[src/rtl/serial_adder.sv]
// Bit-serial adder: one sum bit per clock, LSB first, built from two half adders and a carry flop.
// Optional signed-overflow output `ovf` is enabled by defining SERIAL_ADDER_OVF_EN.

module half_adder (
  input  logic a,
  input  logic b,
  output logic s,
  output logic c
);
  assign s = a ^ b;
  assign c = a & b;
endmodule

module serial_adder #(
  parameter int WIDTH = 8
) (
  input  logic             clk,
  input  logic             rst_n,
  input  logic             in_valid,
  output logic             in_ready,
  input  logic [WIDTH-1:0] a,
  input  logic [WIDTH-1:0] b,
  input  logic             cin,
  output logic             out_valid,
  input  logic             out_ready,
  output logic [WIDTH-1:0] sum,
  output logic             cout,
`ifdef SERIAL_ADDER_OVF_EN
  output logic             ovf,
`endif
  output logic             busy
);

  localparam int CNT_W = $clog2(WIDTH) + 1;
  localparam logic [CNT_W-1:0] LAST_BIT = CNT_W'(WIDTH - 1);
  localparam logic [CNT_W-1:0] CNT_ONE  = {{(CNT_W-1){1'b0}}, 1'b1};

  typedef enum logic [1:0] {
    IDLE  = 2'b00,
    SHIFT = 2'b01,
    DONE  = 2'b10
  } state_t;

  state_t           state_r;
  state_t           next_state_s;
  logic [WIDTH-1:0] a_sh_r;
  logic [WIDTH-1:0] b_sh_r;
  logic [WIDTH-1:0] sum_r;
  logic [CNT_W-1:0] cnt_r;
  logic             c_r;
  logic             cout_r;
  logic             last_bit_s;
  logic             in_ready_s;
  logic             out_valid_s;
  logic             busy_s;

  // Full adder for the current bit position: two half adders plus an OR.
  logic ha0_s_s;
  logic ha0_c_s;
  logic bit_s_s;
  logic ha1_c_s;
  logic c_next_s;

  half_adder u_ha0 (
    .a (a_sh_r[0]),
    .b (b_sh_r[0]),
    .s (ha0_s_s),
    .c (ha0_c_s)
  );

  half_adder u_ha1 (
    .a (ha0_s_s),
    .b (c_r),
    .s (bit_s_s),
    .c (ha1_c_s)
  );

  assign c_next_s   = ha0_c_s | ha1_c_s;
  assign last_bit_s = (state_r == SHIFT) && (cnt_r == LAST_BIT);

  // Next-state logic and handshake decode from the current state.
  always_comb begin
    next_state_s = state_r;
    in_ready_s   = 1'b0;
    out_valid_s  = 1'b0;
    busy_s       = 1'b0;
    case (state_r)
      IDLE: begin
        in_ready_s = 1'b1;
        if (in_valid) begin
          next_state_s = SHIFT;
        end else begin
          next_state_s = IDLE;
        end
      end
      SHIFT: begin
        busy_s = 1'b1;
        if (cnt_r == LAST_BIT) begin
          next_state_s = DONE;
        end else begin
          next_state_s = SHIFT;
        end
      end
      DONE: begin
        busy_s      = 1'b1;
        out_valid_s = 1'b1;
        if (out_ready) begin
          next_state_s = IDLE;
        end else begin
          next_state_s = DONE;
        end
      end
      default: begin
        next_state_s = IDLE;
      end
    endcase
  end

  // State register; reset wins over any handshake in the same cycle.
  always_ff @(posedge clk) begin
    if (!rst_n) begin
      state_r <= IDLE;
    end else begin
      state_r <= next_state_s;
    end
  end

  // Operand capture, bit-serial shifting and result registers.
  always_ff @(posedge clk) begin
    if (!rst_n) begin
      a_sh_r <= {WIDTH{1'b0}};
      b_sh_r <= {WIDTH{1'b0}};
      sum_r  <= {WIDTH{1'b0}};
      cnt_r  <= {CNT_W{1'b0}};
      c_r    <= 1'b0;
      cout_r <= 1'b0;
    end else begin
      case (state_r)
        IDLE: begin
          if (in_valid) begin
            a_sh_r <= a;
            b_sh_r <= b;
            c_r    <= cin;
            cnt_r  <= {CNT_W{1'b0}};
          end
        end
        SHIFT: begin
          sum_r  <= {bit_s_s, sum_r[WIDTH-1:1]};
          a_sh_r <= {1'b0, a_sh_r[WIDTH-1:1]};
          b_sh_r <= {1'b0, b_sh_r[WIDTH-1:1]};
          c_r    <= c_next_s;
          cnt_r  <= cnt_r + CNT_ONE;
          if (last_bit_s) begin
            cout_r <= c_next_s;
          end
        end
        DONE: begin
          sum_r  <= sum_r;
          cout_r <= cout_r;
        end
        default: begin
          cnt_r <= {CNT_W{1'b0}};
        end
      endcase
    end
  end

`ifdef SERIAL_ADDER_OVF_EN
  logic ovf_r;

  // On the last bit c_r is the carry into the MSB and c_next_s the carry out of it.
  always_ff @(posedge clk) begin
    if (!rst_n) begin
      ovf_r <= 1'b0;
    end else if (last_bit_s) begin
      ovf_r <= c_r ^ c_next_s;
    end else begin
      ovf_r <= ovf_r;
    end
  end

  assign ovf = ovf_r;
`endif

  assign in_ready  = in_ready_s;
  assign out_valid = out_valid_s;
  assign busy      = busy_s;
  assign sum       = sum_r;
  assign cout      = cout_r;

endmodule

[config.mk]
export PLATFORM = asap7
export DESIGN_NAME = serial_adder
export DESIGN_NICKNAME = d
export VERILOG_FILES = /design/src/rtl/serial_adder.sv
export SDC_FILE = /design/constraint.sdc
export NUM_CORES = 1
export LEC_CHECK = 0
export BUFFER_PORTS_ARGS = -buffer_cell BUFx2_ASAP7_75t_R
export CORE_UTILIZATION = 50
export CORNER = WC
export CTS_BUF_LIST = BUFx16f_ASAP7_75t_R
export DETAILED_ROUTE_END_ITERATION = 10
export PLACE_DENSITY = 0.76
export SLEW_MARGIN = 0
export SYNTH_ARGS = -nofsm -noshare
export SYNTH_HDL_FRONTEND = slang
export SYNTH_SLANG_ARGS = --single-unit
[constraint.sdc]
# times in ps, capacitances in fF
create_clock -name clk -period 320 [get_ports clk]
set_clock_uncertainty 15 [all_clocks]
set_input_delay 64 -clock clk [delete_from_list [all_inputs] [get_ports clk]]
set_output_delay 64 -clock clk [all_outputs]
set_load 10 [all_outputs]
==> metrics.yaml, run 1 <==
detailed_routing:
  ant_nets: 0
  via_count: 1601
  drt_pass1_iterations: 2
  avgViaCountPerCell: 6.16
  routedWlPerCell_um: 1.54
  route.detailed.drc: 0
  drt-initial-drc-count: 29
  wirelength_um: 401
synth:
  async_flop_share_pct: 0
  syn_area_um2: 23.2
  synth_area_per_cell_um2: 0.134
  ys_warn_count: 1
  ys.flop_type: "DFFHQNx1"
  synth_seq_area_share_pct: 40.2
  synth_cell_types: 21
  post-synth-top-count-cell: "DFFHQNx1"
  synth_cells: 173
  synth_top_area_share_pct: 40.2
  yosys-top-cells-area: "DFFHQNx1, AOI221x1, OA21x2, NAND2x1, BUFx2"
  syn-num-nets: 195
  ys_seq_elements: 32
  yosysTopAreaCell: "DFFHQNx1"
  synth_top_cells_by_count: "DFFHQNx1, OA21x2, INVx1"
grt:
  grt.total_usage_pct: 6.67
  grt_util_m2_pct: 14.9
  grt_max_degree: 29
  grt_pass1_vias: 1592
  grt-busiest-layer: "M2"
  gr-usage-m3_pct: 12.3
  grt_overflow: 0
  grt_pass1_wl_um: 672
  use_m4_pct: 3.41
cts:
  clockBufferDepth: 2
  clk_latency_ps: 54
  cts_sinks: 32
  cts-buffers-inserted: 5
  cts_tree: "built"
  h-tree-depth: 2
  clk_pin_slew_ps: 13
  root_buffer: "BUFx16f"
  ctsHoldBuffers: 0
final_layout:
  nNetsFinal: 234
  drive_above_1_share_pct: 47.2
  area_delta_synth_final_pct: 26.7
  antennaDiodeCount: 0
critical_path:
  crit_cells: 4
  end_kind: "primary output"
  critical_path_arrival_ps: 260
  max_stage_delay_ps: 83
  crit_buf_inv: 2
  startpoint_type: "register"
  cp_cell_sequence: "BUFx3, NAND2x2, NAND2x2, BUFx6f"
  reg2regPathDepth: 5
  cp_data_required_time_ps: 241
  cp_max_fo: 3
  cp_common_cell: "NAND2x2"
  crit_type: "register to primary output"
  crit_family: "flip-flops"
  cp_slowest_cell: "DFFHQNx1"
sta:
  fin_ws_ps: -18.7
  finalCritPeriodShare_pct: 106
  timing.hold.ws_ps: 37.7
  worst_slew_pin_slew_ps: 103
  min_period_ps: 339
  final_max_slew_viol_count: 0
  setup_viol: 6
  finalHoldViolCount: 0
  rsz0062_at_grt: "yes"
  max_slew_margin_pct: 67.8
  fmax_mhz: 2950
status:
  violations: "setup timing"
  outcome: "complete, but fails checks"
floorplan:
  num_rows: 24
  coreArea_um2: 43.7
  fp.dieW_um: 8.82
  die_area_um2: 77.7
  ios: 33
  initial_core_util_pct: 53.1
  die_h_um: 8.82
min_path:
  worstHoldPathCells: 3
  hp-class: "input pin to register"
place:
  dpl.hpwl_um: 297
  dp_slack_ps: 6.29
  numPortBuffers: 32
  routabilityCongestion: 0.500
run:
  max-cap-violations: 0
pwr:
  vdd.ir_drop.worst_mv: 3.48
  powerDensity_nw_per_um2: 9510
  p_leak_nw: 352
-- cell usage in the layout, fill, tap and decap left out --
cell      Yosys  layout
BUFx6f        3       8
INVx2         1       3
OA211x2       9       9
NOR3x1        1       1
NOR2x1        4       2
OA21x2       22      22
BUFx3         1       8
OR4x1         2       2
AO21x1       12      12
BUFx2        18      38
OR3x1         5       5
FAx1          1       1
BUFx16f       0       5
NAND2x1      19      16
AOI221x1     14      14
OR5x2         1       1
OAI21x1       1       1
INVx1        20      20
NOR2x2        0       2
AND3x1        4       4
AOI21x1       2       2
NAND2x2       0       3
AND2x2        1       1
DFFHQNx1     32      32
-- registers in the layout, summed over array words and instances (netlist names) --
name	flops
cout	1
cnt_r	4
a_sh_r	8
state_r	2
c_r	1
b_sh_r	8
sum	8
-- tightest hold or removal path, stage by stage --
cell and delay (ps):
BUFx2 19, OA21x2 29, NOR2x1 12
-- area by class of cell --
| cell class | instances | area (µm²) |
|---|---|---|
| fillers | 216 | 14.3 |
| multi-input cells | 98 | 11.4 |
| flip-flops and latches | 32 | 9.33 |
| repair buffers | 54 | 4.64 |
| clock buffers | 5 | 1.60 |
| well taps | 48 | 1.40 |
| inverters | 21 | 0.948 |
| clock inverters | 2 | 0.102 |
-- logic make-up after synthesis --
kind of cell,synth area share (%)
AO/OA/AOI/OAI,32.5
adder cells (fa/ha/maj),0.878
buffers and inverters,11.9
flip-flops,40.2
AND/OR/NAND/NOR,14.6
-- final timing paths --
check             startpoint    endpoint  slack, ps
setup reg to reg  state_r[0]        cout        -11
hold / removal     out_ready  state_r[1]         38
setup / recovery  state_r[0]        busy        -19
hold reg to reg    b_sh_r[6]   b_sh_r[6]         75
-- routing by layer --
metal / vias to the layer above / routed length, µm
M1: 664 / -
M2: 827 / 161
M3: 93 / 181
M4: 17 / 44
M5: 0 / 13
M6: 0 / 0
M7: - / 0
-- power by group --
| part | switching [mW] | internal, mW | leakage (nW) | total [mW] |
|---|---|---|---|---|
| logic | 0.0285 | 0.0224 | 227 | 0.0511 |
| registers | 0.00342 | 0.103 | 88.2 | 0.106 |
| clock network | 0.0380 | 0.0851 | 36.4 | 0.123 |
-- through the flow --
step / TNS [ps] / area, µm² / power, mW / std cells / util, %
final: -65.0 / 29.5 / 0.280 / 260 / 67.3
after global routing: -145 / 29.5 / 0.287 / 260 / 67.3
after CTS: -59.0 / 29.2 / 0.280 / 258 / 66.7
after detailed placement: 0 / 26.9 / 0.157 / 248 / 61.5
after global placement: 0 / 26.9 / 0.156 / 248 / 61.5
after floorplan: -209 / 23.8 / 0.149 / 173 / -
-- repair_timing --
| action | CTS | global route |
|---|---|---|
| endpoints found under the setup margin | 3 | 18 |
| hold endpoints to repair | 0 | 0 |
| pin swaps | 1 | 0 |
| gates cloned | 0 | 1 |
| gates resized for setup | 14 | 4 |
| setup buffers | 3 | 1 |
Note: power is estimated with default switching activity, not from simulation.
==> run 2: changes to the inputs <==
Settings changed: SYNTH_HIERARCHICAL from default to 1, SYNTH_MINIMUM_KEEP_SIZE from default to 0.
==> metrics.yaml, run 2 <==
sta:
  setup_viol: 34
  finalCritPeriodShare_pct: 111
  min_period_ps: 354
  fmax_mhz: 2820
  fin_ws_ps: -34.2
  final_max_slew_viol_count: 0
  worst_slew_pin_slew_ps: 98.1
  timing.hold.ws_ps: 38.4
  rsz0062_at_grt: "yes"
  finalHoldViolCount: 0
  max_slew_margin_pct: 69.4
  tns_ps: -606
synth:
  synth_comb_area_leader: "compound AO/OA/AOI/OAI gates"
  post-synth-top-count-cell: "DFFHQNx1"
  syn_area_um2: 23.4
  yosys-top-cells-area: "DFFHQNx1, AOI221x1, OA21x2, NAND2x1, OA211x2"
  synth_cell_types: 23
  ys_warn_count: 34
  synth_area_per_cell_um2: 0.134
  synth_seq_area_share_pct: 39.8
  synth_simple_gate_area_share_pct: 16.4
  async_flop_share_pct: 0
  ys.flop_type: "DFFHQNx1"
  yosysTopAreaCell: "DFFHQNx1"
  syn-num-nets: 196
  ys_seq_elements: 32
  synth_cells: 175
  synth_xor_area_share_pct: 1.49
  yosys.area_share.adder_pct: 0
  synth_top_cells_by_count: "DFFHQNx1, INVx1, OA21x2"
  synth_top_area_share_pct: 39.8
  synth_compound_area_share_pct: 31.4
place:
  dpl.hpwl_um: 313
  routabilityCongestion: 0.511
  post-place-cells: 258
  numPortBuffers: 32
cts:
  clk_pin_slew_ps: 14
  root_buffer: "BUFx16f"
  cts_sinks: 32
  clockBufferDepth: 2
  h-tree-depth: 2
  cts_tree: "built"
  ctsHoldBuffers: 0
  cts-buffers-inserted: 5
  clk_latency_ps: 55
critical_path:
  setup.worst_path.start: "state_r[0]"
  max_stage_delay_ps: 88
  cp_cell_sequence: "BUFx3, INVx4, NAND2x2, NAND2x2, BUFx6f"
  cp_slowest_cell: "DFFHQNx1"
  crit_buf_inv: 3
  end_kind: "primary output"
  r2r_start: "state_r[0]"
  reg2regPathDepth: 7
  crit_family: "buffers and inverters"
  cp_max_fo: 4
  r2r-end: "cnt_r[2]"
  crit_type: "register to primary output"
  crit_cells: 5
  endpoint: "busy"
  cp_common_cell: "NAND2x2"
  critical_path_arrival_ps: 275
  cp_data_required_time_ps: 241
  rrSetupSlack_ps: -29
  startpoint_type: "register"
floorplan:
  fp.dieW_um: 8.85
  num_rows: 25
  coreArea_um2: 45.9
  die_area_um2: 78.2
  ios: 33
  initial_core_util_pct: 51.0
  die_h_um: 8.85
final_layout:
  finish.utilization_pct: 68.5
  post_layout_nonfiller_instances: 279
  area_delta_synth_final_pct: 34.2
  drive_above_1_share_pct: 52.0
  antennaDiodeCount: 0
  nNetsFinal: 249
  n_fill_cell: 210
  final_cell_mix: "BUFx2, DFFHQNx1, OA21x2, INVx1, NAND2x1"
  final_common_cell: "BUFx2"
detailed_routing:
  drt_pass1_iterations: 4
  routedWlPerCell_um: 1.66
  wirelength_um: 464
  via_count: 1714
  drt-initial-drc-count: 20
  route.detailed.drc: 0
  ant_nets: 0
  avgViaCountPerCell: 6.14
pwr:
  powerDensity_nw_per_um2: 9270
  vdd.ir_drop.worst_mv: 3.91
  p_leak_nw: 399
grt:
  grt_pass1_wl_um: 714
  grt_overflow: 0
  grt_max_degree: 19
  grt.total_usage_pct: 7.15
  grt_pass1_vias: 1683
run:
  max-cap-violations: 0
status:
  violations: "setup timing"
  outcome: "complete, but fails checks"
min_path:
  hp-class: "input pin to register"
==> run 2: changes by cell type after synthesis, moves of 2 or more <==
cell	previous run	this run
AND2x2	1	5
AND3x1	4	6
AO21x1	12	10
BUFx2	18	15
BUFx3	1	3
BUFx4f	0	2
BUFx6f	3	0
NAND2x1	19	17
OA21x2	22	20
XOR2x1	0	2
==> run 2: cell families after synthesis <==
group / after synthesis
compound gates: 58
simple gates: 42
buf+inv: 41
flops: 32
xor+xnor: 2
==> run 2: worst min path at each step <==
stage	start	endpoint	slack, ps	cells after the start
finish	out_ready	state_r[1]	38	3
global route	out_ready	state_r[1]	40	3
CTS	out_ready	state_r[1]	37	3
detailed placement	b_sh_r[2]	b_sh_r[2]	73	1
global placement	b_sh_r[3]	b_sh_r[3]	74	1
floorplan	a[4]	a_sh_r[4]	69	2
==> run 2: final cells by class <==
| type | count | area [µm²] | share of cell area [%] |
|---|---|---|---|
| multi-input cells | 102 | 11.7 | 37.3 |
| well taps | 50 | 1.46 | 4.64 |
| clock inverters | 3 | 0.175 | 0.556 |
| repair buffers | 66 | 6.14 | 19.5 |
| clock buffers | 5 | 1.60 | 5.10 |
| inverters | 21 | 1.02 | 3.25 |
| flip-flops and latches | 32 | 9.33 | 29.7 |
==> run 2: what timing repair did <==
action	4_1_cts	5_1_grt
pin swaps	11	7
gates resized for setup	16	11
setup endpoints to repair	14	33
endpoints found under the hold margin	0	0
cloned	0	1
setup buffers	7	5
==> run 2: routing by layer <==
metal	part of all wire (%)	wire, µm	vias up	track usage [%]
M1	-	-	701	-
M2	36	167	914	14.2
M3	53	245	74	14.8
M4	6.3	29	25	2.98
M5	4.5	21	0	2.62
M6	0	0	0	0
M7	0	0	-	0
==> run 2: per-stage QoR <==
step / area [µm²] / total power, mW / worst slack [ps]
after floorplan: 23.6 / 0.149 / -29.6
after global placement: 27.7 / 0.159 / -21.2
after detailed placement: 27.7 / 0.159 / -27.2
after CTS: 30.6 / 0.289 / -28.1
after global routing: 31.4 / 0.298 / -42.5
final: 31.4 / 0.291 / -34.2
==> run 2: where the power goes <==
part	switching [mW]	leakage, nW	internal [mW]
Clock	0.0408	37.5	0.0859
Combinational	0.0303	274	0.0282
Sequential	0.00345	88.1	0.102
Total	0.0746	399	0.217
==> run 2: tightest hold or removal path, delay by kind of cell <==
kind	cells	cell delay, ps
simple gates	1	13
compound gates	1	29
buf+inv	1	19
==> run 3: changes to the inputs <==
Settings changed: REMOVE_ABC_BUFFERS from default to 1.
==> metrics.yaml, run 3 (synthesis results as in run 2) <==
critical_path:
  cp_max_fo: 3
  startpoint_type: "register"
  r2r_start: "state_r[0]"
  rrSetupSlack_ps: -28
  cp_data_required_time_ps: 241
  end_kind: "primary output"
  critical_path_arrival_ps: 278
  reg2regPathDepth: 5
  r2r-end: "cout"
  crit_type: "register to primary output"
  setup.worst_path.start: "state_r[0]"
final_layout:
  antennaDiodeCount: 0
  final_common_cell: "BUFx2"
  drive_above_1_share_pct: 51.3
  area_delta_synth_final_pct: 32.9
  finish.utilization_pct: 67.8
  nNetsFinal: 250
  final_cell_mix: "BUFx2, DFFHQNx1, OA21x2, INVx1, NAND2x1"
  post_layout_nonfiller_instances: 280
  stdcell_area_um2: 31.1
grt:
  grt_max_degree: 15
  grt_pass1_vias: 1800
  grt_pass1_wl_um: 746
  grt.total_usage_pct: 7.55
  grt_overflow: 0
pwr:
  p_comb_share_pct: 19.9
  vdd.ir_drop.worst_mv: 4.47
  powerDensity_nw_per_um2: 9220
  p_leak_nw: 388
  p_int_mw: 0.215
  power_mw: 0.287
  pwr-share-clk_pct: 43.1
  sw_frac_of_total_pct: 25.0
  p_sw_mw: 0.0717
  pwr-share-seq_pct: 37.0
detailed_routing:
  wl_m4_um: 31
  ant_nets: 0
  via_count: 1750
  routedWlPerCell_um: 1.62
  avgViaCountPerCell: 6.25
  drt-m2-wl_um: 163
  drt-initial-drc-count: 20
  drt_pass1_iterations: 2
  wirelength_um: 453
  m3_length_um: 228
  route.detailed.drc: 0
floorplan:
  die_area_um2: 78.2
  ios: 33
  initial_core_util_pct: 51.0
  coreArea_um2: 45.9
  num_rows: 25
  fp.dieW_um: 8.85
  die_h_um: 8.85
place:
  routabilityCongestion: 0.503
  post-place-cells: 260
  dpl.hpwl_um: 330
  placed_cell_area_um2: 27.6
  numPortBuffers: 32
cts:
  clk_latency_ps: 54
  ctsHoldBuffers: 0
  cts-buffers-inserted: 5
  h-tree-depth: 2
  root_buffer: "BUFx16f"
  clockBufferDepth: 2
  clk_pin_slew_ps: 14
  cts_tree: "built"
  cts_sinks: 32
run:
  max-cap-violations: 0
sta:
  finalHoldViolCount: 0
  fin_ws_ps: -37.1
  max_slew_margin_pct: 73.8
  final_max_slew_viol_count: 0
  min_period_ps: 357
  worst_slew_pin_slew_ps: 84.0
  rsz0062_at_grt: "yes"
  fmax_mhz: 2800
  timing.hold.ws_ps: 40.7
  setup_viol: 27
  finalCritPeriodShare_pct: 112
status:
  violations: "setup timing"
  outcome: "complete, but fails checks"
min_path:
  holdCritStartpoint: "out_ready"
  worstHoldPathCells: 3
  hp-class: "input pin to register"
  hold-path-endpoint: "state_r[1]"
[run 3: cell types whose count changed in the layout (fill, tap and decap cells not counted)]
cell     before  now
BUFx12f       3    0
BUFx5         1    0
AND2x4        1    0
INVx2         7    4
NAND2x1      15   16
BUFx3         4    5
AO21x1       10    9
AND2x2        4    5
BUFx6f        9   13
NOR2x1        4    3
NAND2x2       3    2
INVx1        16   19
AO21x2        0    1
NOR2x2        0    1
[run 3: layout make-up]
| type | count | area, µm² |
|---|---|---|
| Fill cell | 214 | 14.8 |
| Multi-Input combinational cell | 102 | 11.7 |
| Sequential cell | 32 | 9.33 |
| Timing Repair Buffer | 67 | 5.90 |
| Clock buffer | 5 | 1.60 |
| Tap cell | 50 | 1.46 |
| Inverter | 21 | 1.01 |
| Clock inverter | 3 | 0.146 |
[run 3: worst max path at each step]
| stage | to | slack [ps] | depth (start not counted) |
|---|---|---|---|
| 2_1_floorplan | busy | -138 | 2 |
| 3_3_place_gp | c_r | -24 | 6 |
| 3_5_place_dp | c_r | -31 | 6 |
| 4_1_cts | busy | -33 | 4 |
| 5_1_grt | out_valid | -44 | 4 |
| 6_report | out_valid | -37 | 4 |
[run 3: timing repair]
action / in CTS / in global routing
setup endpoints to repair: 15 / 34
gates resized for setup: 29 / 5
pin swaps: 12 / 5
cloned: 1 / 0
setup buffers: 11 / 0
[run 3: routing by layer]
| metal | up-vias | part of all wire [%] | GRT usage [%] |
|---|---|---|---|
| M4 | 24 | 6.8 | 2.66 |
| M6 | 0 | 0 | 0 |
| M2 | 950 | 36 | 14.5 |
| M3 | 73 | 50 | 15.6 |
| M1 | 701 | - | - |
| M7 | - | 0 | 0 |
| M5 | 2 | 6.2 | 4.02 |
[run 3: power by group through the flow]
stage	clock, mW	combinational, mW	sequential [mW]
2_1_floorplan	0	0.0365	0.108
3_3_place_gp	0	0.0505	0.108
3_5_place_dp	0	0.0515	0.108
4_1_cts	0.125	0.0564	0.106
5_1_grt	0.127	0.0593	0.106
6_report	0.124	0.0570	0.106
[run 3: per-stage QoR]
stage               worst slack, ps  setup TNS [ps]
CTS                           -32.8            -337
detailed placement            -30.7           -94.7
floorplan                      -138           -2103
global route                  -43.9            -570
global placement              -24.5           -67.3
finish                        -37.1            -377
[run 3: critical path, stage by stage (launching register included)]
cell and delay, ps:
DFFHQNx1 101, BUFx6f 44, NAND2x2 20, INVx1 21
BUFx6f 37
